## config.mk

```make
export PLATFORM = ihp-sg13g2
export DESIGN_NAME = lane_phase_scheduler
export DESIGN_NICKNAME = d
export VERILOG_FILES = /design/src/rtl/lane_phase_scheduler_pkg.sv /design/src/rtl/lane_phase_scheduler_rr_lane_picker.sv /design/src/rtl/lane_phase_scheduler.sv
export SDC_FILE = /design/constraint.sdc
export NUM_CORES = 1
export LEC_CHECK = 0
export BUFFER_PORTS_ARGS = -buffer_cell sg13g2_buf_2
export CAP_MARGIN = 20
export CORE_ASPECT_RATIO = 0.6
export CORE_MARGIN = 22
export CORE_UTILIZATION = 45
export CTS_CLUSTER_DIAMETER = 60
export DETAILED_ROUTE_END_ITERATION = 16
export GPL_ROUTABILITY_DRIVEN = 0
export MAX_ROUTING_LAYER = Metal4
export PLACE_DENSITY = 0.75
export SLEW_MARGIN = 0
export SYNTH_ARGS = -nofsm -noshare
export SYNTH_HDL_FRONTEND = slang
export SYNTH_SLANG_ARGS = --single-unit
```

## constraint.sdc

```tcl
create_clock -name clock -period 2.5 [get_ports clock]
set_input_delay 0.25 -clock clock [delete_from_list [all_inputs] [get_ports clock]]
set_output_delay 0.25 -clock clock [all_outputs]
set_load 0.01 [all_outputs]
```

## src/rtl/lane_phase_scheduler_pkg.sv

```systemverilog
// Shared encodings for the intersection phase scheduler: controller modes,
// FSM phase codes and per-lane light patterns.
package lane_phase_scheduler_pkg;

    localparam logic [1:0] MODE_LOAD  = 2'b00;
    localparam logic [1:0] MODE_RED   = 2'b01;
    localparam logic [1:0] MODE_SCHED = 2'b10;

    typedef enum logic [2:0] {
        ST_HOLD_RED = 3'd0,
        ST_ARB      = 3'd1,
        ST_GREEN    = 3'd2,
        ST_YELLOW   = 3'd3,
        ST_CLEAR    = 3'd4
    } phase_e;

    localparam logic [3:0] LIGHTS_ALL  = 4'b1111;
    localparam logic [3:0] LIGHTS_NONE = 4'b0000;

    function automatic logic [3:0] lane_onehot(input logic [1:0] lane);
        return 4'b0001 << lane;
    endfunction

endpackage

```

## src/rtl/lane_phase_scheduler_rr_lane_picker.sv

```systemverilog
// Combinational round-robin pick: first lane after last_served (wrapping,
// last_served itself checked last) whose nonzero bit is set.
module rr_lane_picker (
    input  logic [3:0] nonzero_mask_i,
    input  logic [1:0] last_served_i,
    output logic       found_o,
    output logic [1:0] index_o
);

    logic [1:0] cand [4];
    logic [3:0] hit;

    for (genvar gi = 0; gi < 4; gi++) begin : g_cand
        assign cand[gi] = last_served_i + 2'(gi + 1);
        assign hit[gi]  = nonzero_mask_i[cand[gi]];
    end

    // Walk from the lowest search distance last so it wins.
    always_comb begin
        found_o = |hit;
        index_o = 2'd0;
        for (int k = 3; k >= 0; k--) begin
            if (hit[k]) begin
                index_o = cand[k];
            end
        end
    end

endmodule

```

## src/rtl/lane_phase_scheduler.sv

```systemverilog
// Four-lane phase sequencer for scheduled mode: round-robin green grants,
// yellow and all-red clearance, and one-car decrement requests.
module lane_phase_scheduler
    import lane_phase_scheduler_pkg::*;
#(
    parameter int COUNT_W      = 4,
    parameter int GREEN_MAX    = 6,
    parameter int YELLOW_TICKS = 2,
    parameter int CLEAR_TICKS  = 1
) (
    input  logic                 clock,
    input  logic                 reset,
    input  logic                 tick,
    input  logic [1:0]           mode,
    input  logic [4*COUNT_W-1:0] lane_count,
    output logic [3:0]           light_red,
    output logic [3:0]           light_yellow,
    output logic [3:0]           light_green,
    output logic                 dec_en,
    output logic [1:0]           dec_sel,
    output logic [2:0]           phase
);

    localparam int TIMER_W = 8;
    localparam logic [TIMER_W-1:0] GREEN_LAST  = TIMER_W'(GREEN_MAX);
    localparam logic [TIMER_W-1:0] YELLOW_LAST = TIMER_W'(YELLOW_TICKS);
    localparam logic [TIMER_W-1:0] CLEAR_LAST  = TIMER_W'(CLEAR_TICKS);

    phase_e             state_q, state_d;
    logic [TIMER_W-1:0] timer_q, timer_d, timer_inc;
    logic [1:0]         cur_lane_q, cur_lane_d;
    logic [1:0]         last_served_q, last_served_d;
    logic               dec_en_q, dec_d;
    logic [1:0]         dec_sel_q;
    logic [3:0]         red_q, red_d, yellow_q, yellow_d, green_q, green_d;

    logic [3:0] lane_nz;
    logic       sched;
    logic       pick_found;
    logic [1:0] pick_idx;

    for (genvar gi = 0; gi < 4; gi++) begin : g_nz
        assign lane_nz[gi] = |lane_count[gi*COUNT_W +: COUNT_W];
    end

    assign sched     = (mode == MODE_SCHED);
    assign timer_inc = timer_q + TIMER_W'(1);

    rr_lane_picker u_picker (
        .nonzero_mask_i (lane_nz),
        .last_served_i  (last_served_q),
        .found_o        (pick_found),
        .index_o        (pick_idx)
    );

    always_comb begin
        state_d       = state_q;
        timer_d       = timer_q;
        cur_lane_d    = cur_lane_q;
        last_served_d = last_served_q;
        dec_d         = 1'b0;
        if (tick) begin
            case (state_q)
                ST_HOLD_RED: begin
                    if (sched) begin
                        state_d = ST_CLEAR;
                        timer_d = '0;
                    end
                end
                ST_CLEAR: begin
                    if (!sched) begin
                        state_d = ST_HOLD_RED;
                        timer_d = '0;
                    end else if (timer_inc == CLEAR_LAST) begin
                        state_d = ST_ARB;
                        timer_d = '0;
                    end else begin
                        timer_d = timer_inc;
                    end
                end
                ST_ARB: begin
                    if (!sched) begin
                        state_d = ST_HOLD_RED;
                        timer_d = '0;
                    end else if (pick_found) begin
                        state_d    = ST_GREEN;
                        cur_lane_d = pick_idx;
                        timer_d    = '0;
                    end
                end
                ST_GREEN: begin
                    // Leaving scheduled mode or an emptied lane still passes through yellow.
                    if (!sched || !lane_nz[cur_lane_q]) begin
                        state_d       = ST_YELLOW;
                        timer_d       = '0;
                        last_served_d = cur_lane_q;
                    end else begin
                        dec_d = 1'b1;
                        if (timer_inc == GREEN_LAST) begin
                            state_d       = ST_YELLOW;
                            timer_d       = '0;
                            last_served_d = cur_lane_q;
                        end else begin
                            timer_d = timer_inc;
                        end
                    end
                end
                ST_YELLOW: begin
                    if (timer_inc == YELLOW_LAST) begin
                        state_d = sched ? ST_CLEAR : ST_HOLD_RED;
                        timer_d = '0;
                    end else begin
                        timer_d = timer_inc;
                    end
                end
                default: begin
                    state_d = ST_HOLD_RED;
                    timer_d = '0;
                end
            endcase
        end
    end

    always_comb begin
        red_d    = LIGHTS_ALL;
        yellow_d = LIGHTS_NONE;
        green_d  = LIGHTS_NONE;
        if (state_d == ST_GREEN) begin
            green_d = lane_onehot(cur_lane_d);
            red_d   = ~green_d;
        end else if (state_d == ST_YELLOW) begin
            yellow_d = lane_onehot(cur_lane_d);
            red_d    = ~yellow_d;
        end
    end

    always_ff @(posedge clock) begin
        if (reset) begin
            state_q       <= ST_HOLD_RED;
            timer_q       <= '0;
            cur_lane_q    <= 2'd0;
            last_served_q <= 2'd3;
            dec_en_q      <= 1'b0;
            dec_sel_q     <= 2'd0;
            red_q         <= LIGHTS_ALL;
            yellow_q      <= LIGHTS_NONE;
            green_q       <= LIGHTS_NONE;
        end else begin
            state_q       <= state_d;
            timer_q       <= timer_d;
            cur_lane_q    <= cur_lane_d;
            last_served_q <= last_served_d;
            dec_en_q      <= dec_d;
            if (dec_d) begin
                dec_sel_q <= cur_lane_q;
            end
            red_q         <= red_d;
            yellow_q      <= yellow_d;
            green_q       <= green_d;
        end
    end

    assign light_red    = red_q;
    assign light_yellow = yellow_q;
    assign light_green  = green_q;
    assign dec_en       = dec_en_q;
    assign dec_sel      = dec_sel_q;
    assign phase        = state_q;

endmodule

```

==> qor.yml, run 1 <==
run_status:
  status: "completed"
yosys:
  synth_area_leaders: "dfrbpq_1 (47%), o21ai_1 (5.5%), nor3_1 (4.9%), nor2_1 (4.4%), a21oi_1 (4.0%)"
  yosysMostFrequentCell: "dfrbpq_1"
  synth_simple_gate_area_share_pct: 34.4
  yosysSeqAreaShare_pct: 46.7
  ys.warnings.count: 1
  avgSynthCellArea_um2: 15.6
  synth_comb_area_leader: "simple AND/OR/NAND/NOR gates"
  yosys.area.top_type: "dfrbpq_1"
  yosys-top-cells-count: "dfrbpq_1 (30), nor2_1 (19), o21ai_1 (19)"
  synth-compound-area-share_pct: 12.9
  synthXorXnorAreaFrac_pct: 0.461
  ys_seq_elements: 30
  ys_types: 30
  synth-main-ff-cell: "dfrbpq_1"
  synth_top_area_share_pct: 46.7
  netlist_area_um2: 3150
  synthCells: 202
  muxShareOfSynthArea_pct: 2.36
timing:
  fin_tns_setup_ps: 0
  setup_viol: 0
  max_slew_margin_pct: 84.9
  drv_fanout: 0
  worst_pin_slew_ps: 379
  rsz0062_at_grt: "no"
  slew_viol_final: 0
  fmax_ghz: 0.559
  fin_skew_ps: 6.05
  min_period_over_period_pct: 71.5
  hold_viol: 0
  fin_crit_ps: 1790
worst_setup_path:
  crit_required_ps: 2590
  reg2reg_from: "timer_q[7]"
  cp.arrival_ps: 1880
  reg2reg_slack_ps: 850
  crit_path_max_fanout: 8
  crit_path_end_kind: "flip-flop"
  critical_path.startpoint_type: "input pin"
  r2r_cells: 6
  rr_endpoint: "light_green[2]"
  critPathKind: "in -> reg"
routing:
  drt-metal2-wl_um: 3090
  routed_via_density: 5.74
  first_pass_iters: 5
  detail_route.wl_per_cell_um: 22.9
  first_iter_violations: 59
  vias: 1607
  metal3_length_um: 3260
  wl_um: 6410
  ant_nets: 0
  wl_metal4_um: 54
  drc: 0
pwr:
  p_clk_share_pct: 25.4
  p_total_w: 0.000969
  p_per_area_nw_per_um2: 253
  peakVddDrop_uv: 2370
  switching_share_pct: 16.7
  seq_power_share_pct: 67.0
  pwr-share-comb_pct: 7.6
  net-switching-power_w: 0.000162
  p_leak_nw: 179
  power.internal_w: 0.000807
floorplan:
  n_tap_cell: 0
  initial_core_util_pct: 48.4
  die_y_um: 109
  dieWidth_um: 152
  core_area_um2: 6500
  die_area_um2: 16500
  placementRows: 16
  io_pins: 39
global_route:
  overflow: 0
  grt_pass1_vias: 1676
  grt_max_degree: 9
  grt_usage_pct: 7.67
  grt_first_pass_wirelength_um: 10300
  antenna_found_initial: 0
layout:
  antenna_cells: 0
  final_util_pct: 58.8
  layout.nets: 301
  fin_cells: 280
  drive_gt1_share_pct: 18.6
  fill_cells: 377
  area_delta_synth_final_pct: 21.6
clocking:
  cts_hold_buf: 0
  root_buffer: "buf_4"
  clkSinkCount: 30
  cts_buffers: 9
  ctsResizeCount: 0
  clk_latency_ps: 220
  cts_max_level: 3
  cts_buffer_depth: 2
  cts.clk_slew.worst_paths_ps: 40
  cts_tree: "done"
  cts_setup_buffers: 0
worst_hold_path:
  holdPathStages: 2
  hold_path.class: "in -> reg"
  hold_start: "reset"
  min_to: "timer_q[5]"
place:
  io_buffers: 38
  placed_cells: 269
  dpl.hpwl_um: 5180
run:
  maxCapViolations: 0
## routing by layer
metal	track usage [%]	share of wire (%)	up-vias
Metal5	-	0	-
Metal4	0	0.84	0
Metal3	10.1	51	23
Metal1	-	-	875
Metal2	12.1	48	709
## cell families (layout without fill, tap and decap cells)
kind of cell,count (synthesis),in the layout
other cells,1,30
simple gates,113,113
compound gates,41,41
buf+inv,13,62
flops,30,30
xor+xnor,1,1
mux,3,3
## layout make-up
class,instances,area [um2],share of cell area (%)
multi-input combinational,158,1570,41.2
sequential,30,1470,38.4
timing repair buffer,42,374,9.77
tie,30,218,5.69
clock buffer,9,131,3.41
inverter,9,49.0,1.28
clock inverter,2,10.9,0.284
## flip-flops by register name (all words and copies together) (netlist names)
| signal | flops |
|---|---|
| last_served_q | 2 |
| dec_sel | 2 |
| timer_q | 8 |
| light_yellow | 4 |
| phase | 3 |
| light_green | 4 |
| dec_en | 1 |
| light_red | 4 |
| cur_lane_q | 2 |
## layout by cell type (no fill, tap or decap), types with 2 or more instances in the layout
cell / count
tiehi: 30
nand2_1: 14
nor2_1: 19
buf_2: 38
and4_1: 3
a22oi_1: 2
or2_1: 3
nor4_2: 3
nand2b_1: 8
a21o_1: 2
mux2_1: 2
inv_1: 11
a21oi_1: 14
and2_1: 13
a221oi_1: 4
dfrbpq_1: 30
buf_4: 9
nor3_2: 2
buf_1: 4
o21ai_1: 19
nor3_1: 17
nand3_1: 6
nor4_1: 5
nand4_1: 6
or4_1: 3
nor2b_1: 8
## power by group through the flow
stage / Combinational, W / Sequential [W] / Clock [W]
6_report: 0.0000734 / 0.000649 / 0.000246
5_1_grt: 0.0000820 / 0.000649 / 0.000279
4_1_cts: 0.0000725 / 0.000649 / 0.000256
3_5_place_dp: 0.0000722 / 0.000656 / 0
3_3_place_gp: 0.0000705 / 0.000656 / 0
2_1_floorplan: 0.0000452 / 0.000656 / 0
## per-stage QoR
| step | hold WS [ps] | setup WS, ps | area (um2) |
|---|---|---|---|
| 6_report | 181 | 712 | 3830 |
| 5_1_grt | 161 | 605 | 3830 |
| 4_1_cts | 170 | 756 | 3830 |
| 3_5_place_dp | 338 | 526 | 3690 |
| 3_3_place_gp | 317 | 658 | 3690 |
| 2_1_floorplan | 303 | 1000 | 3360 |
## how the worst max path moves through the flow
stage,start,to,slack [ps],depth (start not counted)
final,lane_count[2],timer_q[7],710,8
after CTS,lane_count[2],timer_q[7],760,8
after detailed placement,lane_count[2],timer_q[7],530,8
after global placement,lane_count[2],timer_q[3],660,8
after global routing,lane_count[2],timer_q[7],610,8
after floorplan,lane_count[14],timer_q[6],1000,7
## critical path, cell delays in order
cell	delay [ps]
buf_2	60
nor4_1	340
nand4_1	330
o21ai_1	370
buf_1	250
nor3_2	80
o21ai_1	110
a21oi_1	90
Power figures use the tool's default switching activity.
==> run 2: changes to the inputs <==
--- a/config.mk
+++ b/config.mk
@@ -14,7 +14,7 @@
 export DETAILED_ROUTE_END_ITERATION = 16
 export GPL_ROUTABILITY_DRIVEN = 0
 export MAX_ROUTING_LAYER = Metal4
-export PLACE_DENSITY = 0.75
+export PLACE_DENSITY = 0.78
 export SLEW_MARGIN = 0
 export SYNTH_ARGS = -nofsm -noshare
 export SYNTH_HDL_FRONTEND = slang
==> constraint.sdc (replaced) <==
create_clock -name clock -period 1.6 [get_ports clock]
set_input_delay 0.16 -clock clock [delete_from_list [all_inputs] [get_ports clock]]
set_output_delay 0.16 -clock clock [all_outputs]
set_load 0.01 [all_outputs]
==> run 2 against run 1 <==
Effect of this change: flip-flop and latch count is the same; first-iteration DRC count grew 58%; register-to-register slack lost 690 ps; largest power group unchanged.
==> qor.yml, run 2 (same netlist as run 1, synthesis figures left out) <==
run_status:
  status: "completed"  # unchanged
floorplan:
  io_pins: 39  # unchanged
  initial_core_util_pct: 48.4  # unchanged
  dieWidth_um: 152  # unchanged
  die_area_um2: 16500  # unchanged
  die_y_um: 109  # unchanged
  placementRows: 16  # unchanged
  n_tap_cell: 0  # unchanged
  core_area_um2: 6500  # unchanged
clocking:
  cts_hold_buf: 0  # unchanged
  clkSinkCount: 30  # unchanged
  ctsResizeCount: 0  # unchanged
  cts_buffers: 9  # unchanged
  cts_max_level: 3  # unchanged
  cts_buffer_depth: 2  # unchanged
  cts_setup_buffers: 0  # unchanged
  cts.clk_slew.worst_paths_ps: 40  # about the same
  clk_latency_ps: 220  # about the same
  root_buffer: "buf_4"  # unchanged
  cts_tree: "done"  # unchanged
layout:
  final_util_pct: 59.6  # was 58.8%
  largest_reg_flops: 8  # unchanged
  final_common_cell: "buf_2"  # unchanged
  largest-register: "timer_q"  # unchanged
  antenna_cells: 0  # unchanged
  area_delta_synth_final_pct: 23.1  # was 21.6%
  layout.nets: 306  # was 301
  final_cell_mix: "buf_2 (38), dfrbpq_1 (30), tiehi (30)"  # unchanged
  drive_gt1_share_pct: 18.6  # about the same
timing:
  hold_viol: 0  # unchanged
  fin_crit_ps: 1440
  worst_pin_slew_ps: 325  # was 379 ps
  max_slew_margin_pct: 87.0  # was 84.9%
  fin_tns_setup_ps: 0  # unchanged
  min_period_over_period_pct: 89.8
  rsz0062_at_grt: "no"  # unchanged
  fin_skew_ps: 4.18  # was 6.05 ps
  setup_viol: 0  # unchanged
  whs_ps: 81.0  # was 181 ps
  fmax_ghz: 0.696
  slew_viol_final: 0  # unchanged
  drv_fanout: 0  # unchanged
routing:
  detail_route.wl_per_cell_um: 22.4  # was 22.9 um
  drc: 0  # unchanged
  first_pass_iters: 4  # was 5
  wl_um: 6390  # was 6410 um
  routed_via_density: 5.72  # was 5.74
  vias: 1630  # was 1607
  first_iter_violations: 93  # was 59
  ant_nets: 0  # unchanged
global_route:
  grt_pass1_vias: 1659  # was 1676
  grt_max_degree: 9  # unchanged
  grt_usage_pct: 7.56  # was 7.67%
  antenna_found_initial: 0  # unchanged
  overflow: 0  # unchanged
  grt_first_pass_wirelength_um: 10100  # was 10300 um
worst_setup_path:
  crit_required_ps: 1670  # was 2590 ps
  cp.arrival_ps: 1510  # was 1880 ps
  crit_path_max_fanout: 4  # was 8
  reg2reg_from: "timer_q[7]"  # unchanged
  rr_endpoint: "light_green[3]"  # was light_green[2]
  crit_path_end_kind: "flip-flop"  # unchanged
  critical_path.startpoint_type: "flip-flop"  # was input pin
  reg2reg_slack_ps: 160  # was 850 ps
  critPathKind: "reg -> reg"  # was in -> reg
  r2r_cells: 6  # unchanged
pwr:
  p_per_area_nw_per_um2: 392  # was 253 nW/um2
  p_leak_nw: 176  # was 179 nW
  peakVddDrop_uv: 4160  # was 2370 uV
worst_hold_path:
  holdPathStages: 2  # unchanged
  hold_start: "reset"  # unchanged
  hold_path.class: "in -> reg"  # unchanged
  min_to: "timer_q[7]"  # was timer_q[5]
run:
  maxCapViolations: 0  # unchanged
place:
  dpl.hpwl_um: 5240  # was 5180 um
  io_buffers: 38  # unchanged
run 2: worst max-delay path by stage:
stage                                end      startpoint  slack, ps
after floorplan               timer_q[6]  lane_count[14]        190
after global placement        timer_q[3]  lane_count[14]        100
after detailed placement      timer_q[3]  lane_count[10]         70
after CTS                 light_green[3]      timer_q[7]        100
after global routing      light_green[3]      timer_q[7]         60
final                     light_green[3]      timer_q[7]        160
run 2: power breakdown:
part / internal, W / switching (W) / total (W)
sequential: 0.00101 / 0.00000675 / 0.00101
combinational: 0.0000449 / 0.0000705 / 0.000115
clock: 0.000209 / 0.000180 / 0.000389
total: 0.00126 / 0.000258 / 0.00152
run 2: worst max-delay path: stages, from the launching register on:
cell and delay [ps]:
dfrbpq_1 210, nor4_2 210, nand4_1 170, and2_1 120
nor4_1 250, a21oi_1 190, nor3_1 140
run 2: cell type report:
type	instances	area, um2
Tie cell	30	218
Clock buffer	9	131
Clock inverter	2	10.9
Timing Repair Buffer	47	410
Multi-Input combinational cell	158	1590
Inverter	9	49.0
Sequential cell	30	1470
Fill cell	373	2630
run 2: metrics by stage:
stage | cell area (um2) | total power [W] | setup slack (ps) | cells
floorplan | 3360 | 0.00110 | 190 | 231
global placement | 3720 | 0.00114 | 95.7 | 274
detailed placement | 3720 | 0.00114 | 70.7 | 274
CTS | 3860 | 0.00153 | 105 | 285
global route | 3870 | 0.00158 | 58.4 | 285
finish | 3870 | 0.00152 | 163 | 285
run 2: metal layers:
layer | track usage (%) | vias up | wire, um
Metal3 | 10.3 | 39 | 3380
Metal2 | 11.6 | 707 | 2910
Metal4 | 0 | 0 | 103
Metal1 | - | 884 | -
Metal5 | - | - | 0
==> run 3: changes to the inputs <==
--- a/config.mk
+++ b/config.mk
@@ -10,11 +10,12 @@
 export CORE_ASPECT_RATIO = 0.6
 export CORE_MARGIN = 22
 export CORE_UTILIZATION = 45
+export CTS_BUF_LIST = sg13g2_buf_8
 export CTS_CLUSTER_DIAMETER = 60
 export DETAILED_ROUTE_END_ITERATION = 16
 export GPL_ROUTABILITY_DRIVEN = 0
 export MAX_ROUTING_LAYER = Metal4
-export PLACE_DENSITY = 0.78
+export PLACE_DENSITY = 0.8
 export SLEW_MARGIN = 0
 export SYNTH_ARGS = -nofsm -noshare
 export SYNTH_HDL_FRONTEND = slang
==> run 3 against run 2 <==
Effect of this change: utilization is 1.2 points higher; sequential share of layout area is 0.77 points lower; register-to-register slack barely moved; worst hold slack better by 57 ps.
==> qor.yml, run 3 (same netlist as run 1, synthesis figures left out) <==
place:
  io_buffers: 38  # unchanged
  dpl.hpwl_um: 5220  # was 5240 um
  placed_cells: 275  # was 274
  post_dp_cell_area_um2: 3730  # was 3720 um2
layout:
  largest-register: "timer_q"  # unchanged
  drive_gt1_share_pct: 18.5  # was 18.6%
  fin_area_um2: 3950  # was 3870 um2
  final_common_cell: "buf_2"  # unchanged
  fin_cells: 286  # was 285
  seq_area_um2: 1470  # unchanged
  antenna_cells: 0  # unchanged
  layout.nets: 307  # was 306
  largest_reg_flops: 8  # unchanged
  final_cell_mix: "buf_2 (39), dfrbpq_1 (30), tiehi (30)"  # was buf_2 (38), dfrbpq_1 (30), tiehi (30)
  multiInputGateArea_um2: 1570  # was 1590 um2
  area_delta_synth_final_pct: 25.7  # was 23.1%
  fill_cells: 350  # was 373
clocking:
  cts_buffer_depth: 2  # unchanged
  ctsResizeCount: 0  # unchanged
  cts_max_level: 3  # unchanged
  cts_buffers: 9  # unchanged
  cts_setup_buffers: 0  # unchanged
  clk_latency_ps: 170  # was 220 ps
  cts.clk_slew.worst_paths_ps: 20  # was 40 ps
  clkSinkCount: 30  # unchanged
  root_buffer: "buf_8"  # was buf_4
  cts_tree: "done"  # unchanged
  cts_hold_buf: 0  # unchanged
global_route:
  antenna_found_initial: 0  # unchanged
  grt_max_degree: 9  # unchanged
  grt_first_pass_wirelength_um: 10300  # was 10100 um
  grt_pass1_vias: 1696  # was 1659
  overflow: 0  # unchanged
  grt_usage_pct: 7.69  # was 7.56%
timing:
  max_slew_margin_pct: 86.8  # was 87.0%
  hold_viol: 0  # unchanged
  drv_fanout: 0  # unchanged
  min_period_over_period_pct: 90.5  # was 89.8%
  setup_viol: 0  # unchanged
  rsz0062_at_grt: "no"  # unchanged
  fmax_ghz: 0.691  # was 0.696 GHz
  fin_crit_ps: 1450  # was 1440 ps
  slew_viol_final: 0  # unchanged
  worst_pin_slew_ps: 332  # was 325 ps
  fin_skew_ps: 2.38  # was 4.18 ps
  fin_tns_setup_ps: 0  # unchanged
pwr:
  power.internal_w: 0.00147  # was 0.00126 W
  p_leak_nw: 178  # was 176 nW
  p_clk_share_pct: 35.5  # was 25.6%
  peakVddDrop_uv: 3660  # was 4160 uV
  net-switching-power_w: 0.000286  # was 0.000258 W
  seq_power_share_pct: 57.9  # was 66.8%
  pwr-share-comb_pct: 6.6  # was 7.6%
  p_per_area_nw_per_um2: 445  # was 392 nW/um2
  switching_share_pct: 16.3  # was 17.0%
worst_setup_path:
  reg2reg_from: "timer_q[7]"  # unchanged
  crit_start: "timer_q[7]"  # unchanged
  crit_required_ps: 1630  # was 1670 ps
  crit_end: "light_green[0]"  # was light_green[3]
  slowest_delay_ps: 270  # was 250 ps
  cpMaxStageDelayCell: "nor4_1"  # unchanged
  cp.arrival_ps: 1480  # was 1510 ps
  critPathKind: "reg -> reg"  # unchanged
  crit_path_frequent_cell: "nor4_1"
  critical_path.startpoint_type: "flip-flop"  # unchanged
  crit_chain: "nor4_1, nand4_1, and2_1, nor4_1, a21oi_1, nor3_1"  # was nor4_2, nand4_1, and2_1, nor4_1, a21oi_1, nor3_1
  crit_path_max_fanout: 4  # unchanged
  reg2reg_slack_ps: 150  # was 160 ps
  crit_path_end_kind: "flip-flop"  # unchanged
  rr_endpoint: "light_green[0]"  # was light_green[3]
  r2r_cells: 6  # unchanged
floorplan:
  placementRows: 16  # unchanged
  die_area_um2: 16500  # unchanged
  die_y_um: 109  # unchanged
  core_area_um2: 6500  # unchanged
  io_pins: 39  # unchanged
  n_tap_cell: 0  # unchanged
  initial_core_util_pct: 48.4  # unchanged
  dieWidth_um: 152  # unchanged
routing:
  ant_nets: 0  # unchanged
  detail_route.wl_per_cell_um: 22.4  # about the same
  highest_layer: "Metal4"  # unchanged
  routed_via_density: 5.66  # was 5.72
  drt-metal2-wl_um: 2920  # was 2910 um
  first_pass_iters: 4  # unchanged
  metal3_length_um: 3430  # was 3380 um
  wl_metal4_um: 49  # was 103 um
  drc: 0  # unchanged
  wl_um: 6400  # was 6390 um
  vias: 1620  # was 1630
  first_iter_violations: 118  # was 93
run_status:
  status: "completed"  # unchanged
worst_hold_path:
  holdPathStages: 2  # unchanged
  hold_path.class: "in -> reg"  # unchanged
run:
  maxCapViolations: 0  # unchanged
-- run 3: cell types whose count changed in the layout (fill, tap and decap cells not counted), sizes merged --
| cell | before | now |
|---|---|---|
| buf | 56 | 57 |
-- run 3: worst max-delay path: cells and delay by family, from the launching register on --
family           cells  cell delay [ps]
AO/OA/AOI/OAI        1              190
AND/OR/NAND/NOR      5              920
flip-flops           1              200
-- run 3: per-stage QoR --
step                power, W  hold slack (ps)  util, %  setup WS (ps)
floorplan            0.00110              219        -            190
detailed placement   0.00114              312     57.4           61.5
CTS                  0.00177              125     60.8            159
global route         0.00182              132     60.8           29.9
global placement     0.00114              317     57.4           97.2
finish               0.00176              138     60.8            153
-- run 3: worst min-delay path by stage --
stage,slack (ps),endpoint,startpoint
6_report,140,timer_q[0],reset
5_1_grt,130,timer_q[0],reset
4_1_cts,130,timer_q[0],reset
3_5_place_dp,310,timer_q[0],reset
3_3_place_gp,320,timer_q[0],reset
2_1_floorplan,220,timer_q[1],reset
-- run 3: power groups by stage --
| stage | sequential [W] | clock (W) | combinational, W |
|---|---|---|---|
| CTS | 0.00102 | 0.000639 | 0.000114 |
| finish | 0.00102 | 0.000623 | 0.000117 |
| floorplan | 0.00102 | 0 | 0.0000706 |
| detailed placement | 0.00103 | 0 | 0.000114 |
| global route | 0.00102 | 0.000670 | 0.000130 |
| global placement | 0.00103 | 0 | 0.000111 |
-- run 3: metal layers --
metal   GRT usage, %  up-vias
Metal3          10.8       12
Metal4             0        0
Metal2          11.4      719
Metal1             -      889
Metal5             -        -
-- run 3: area by class of cell --
cell class | instances | area share [%]
clock buffers | 9 | 5.37
flip-flops and latches | 30 | 37.2
repair buffers | 48 | 10.6
inverters | 9 | 1.24
clock inverters | 2 | 0.275
tie cells | 30 | 5.51
multi-input cells | 158 | 39.8
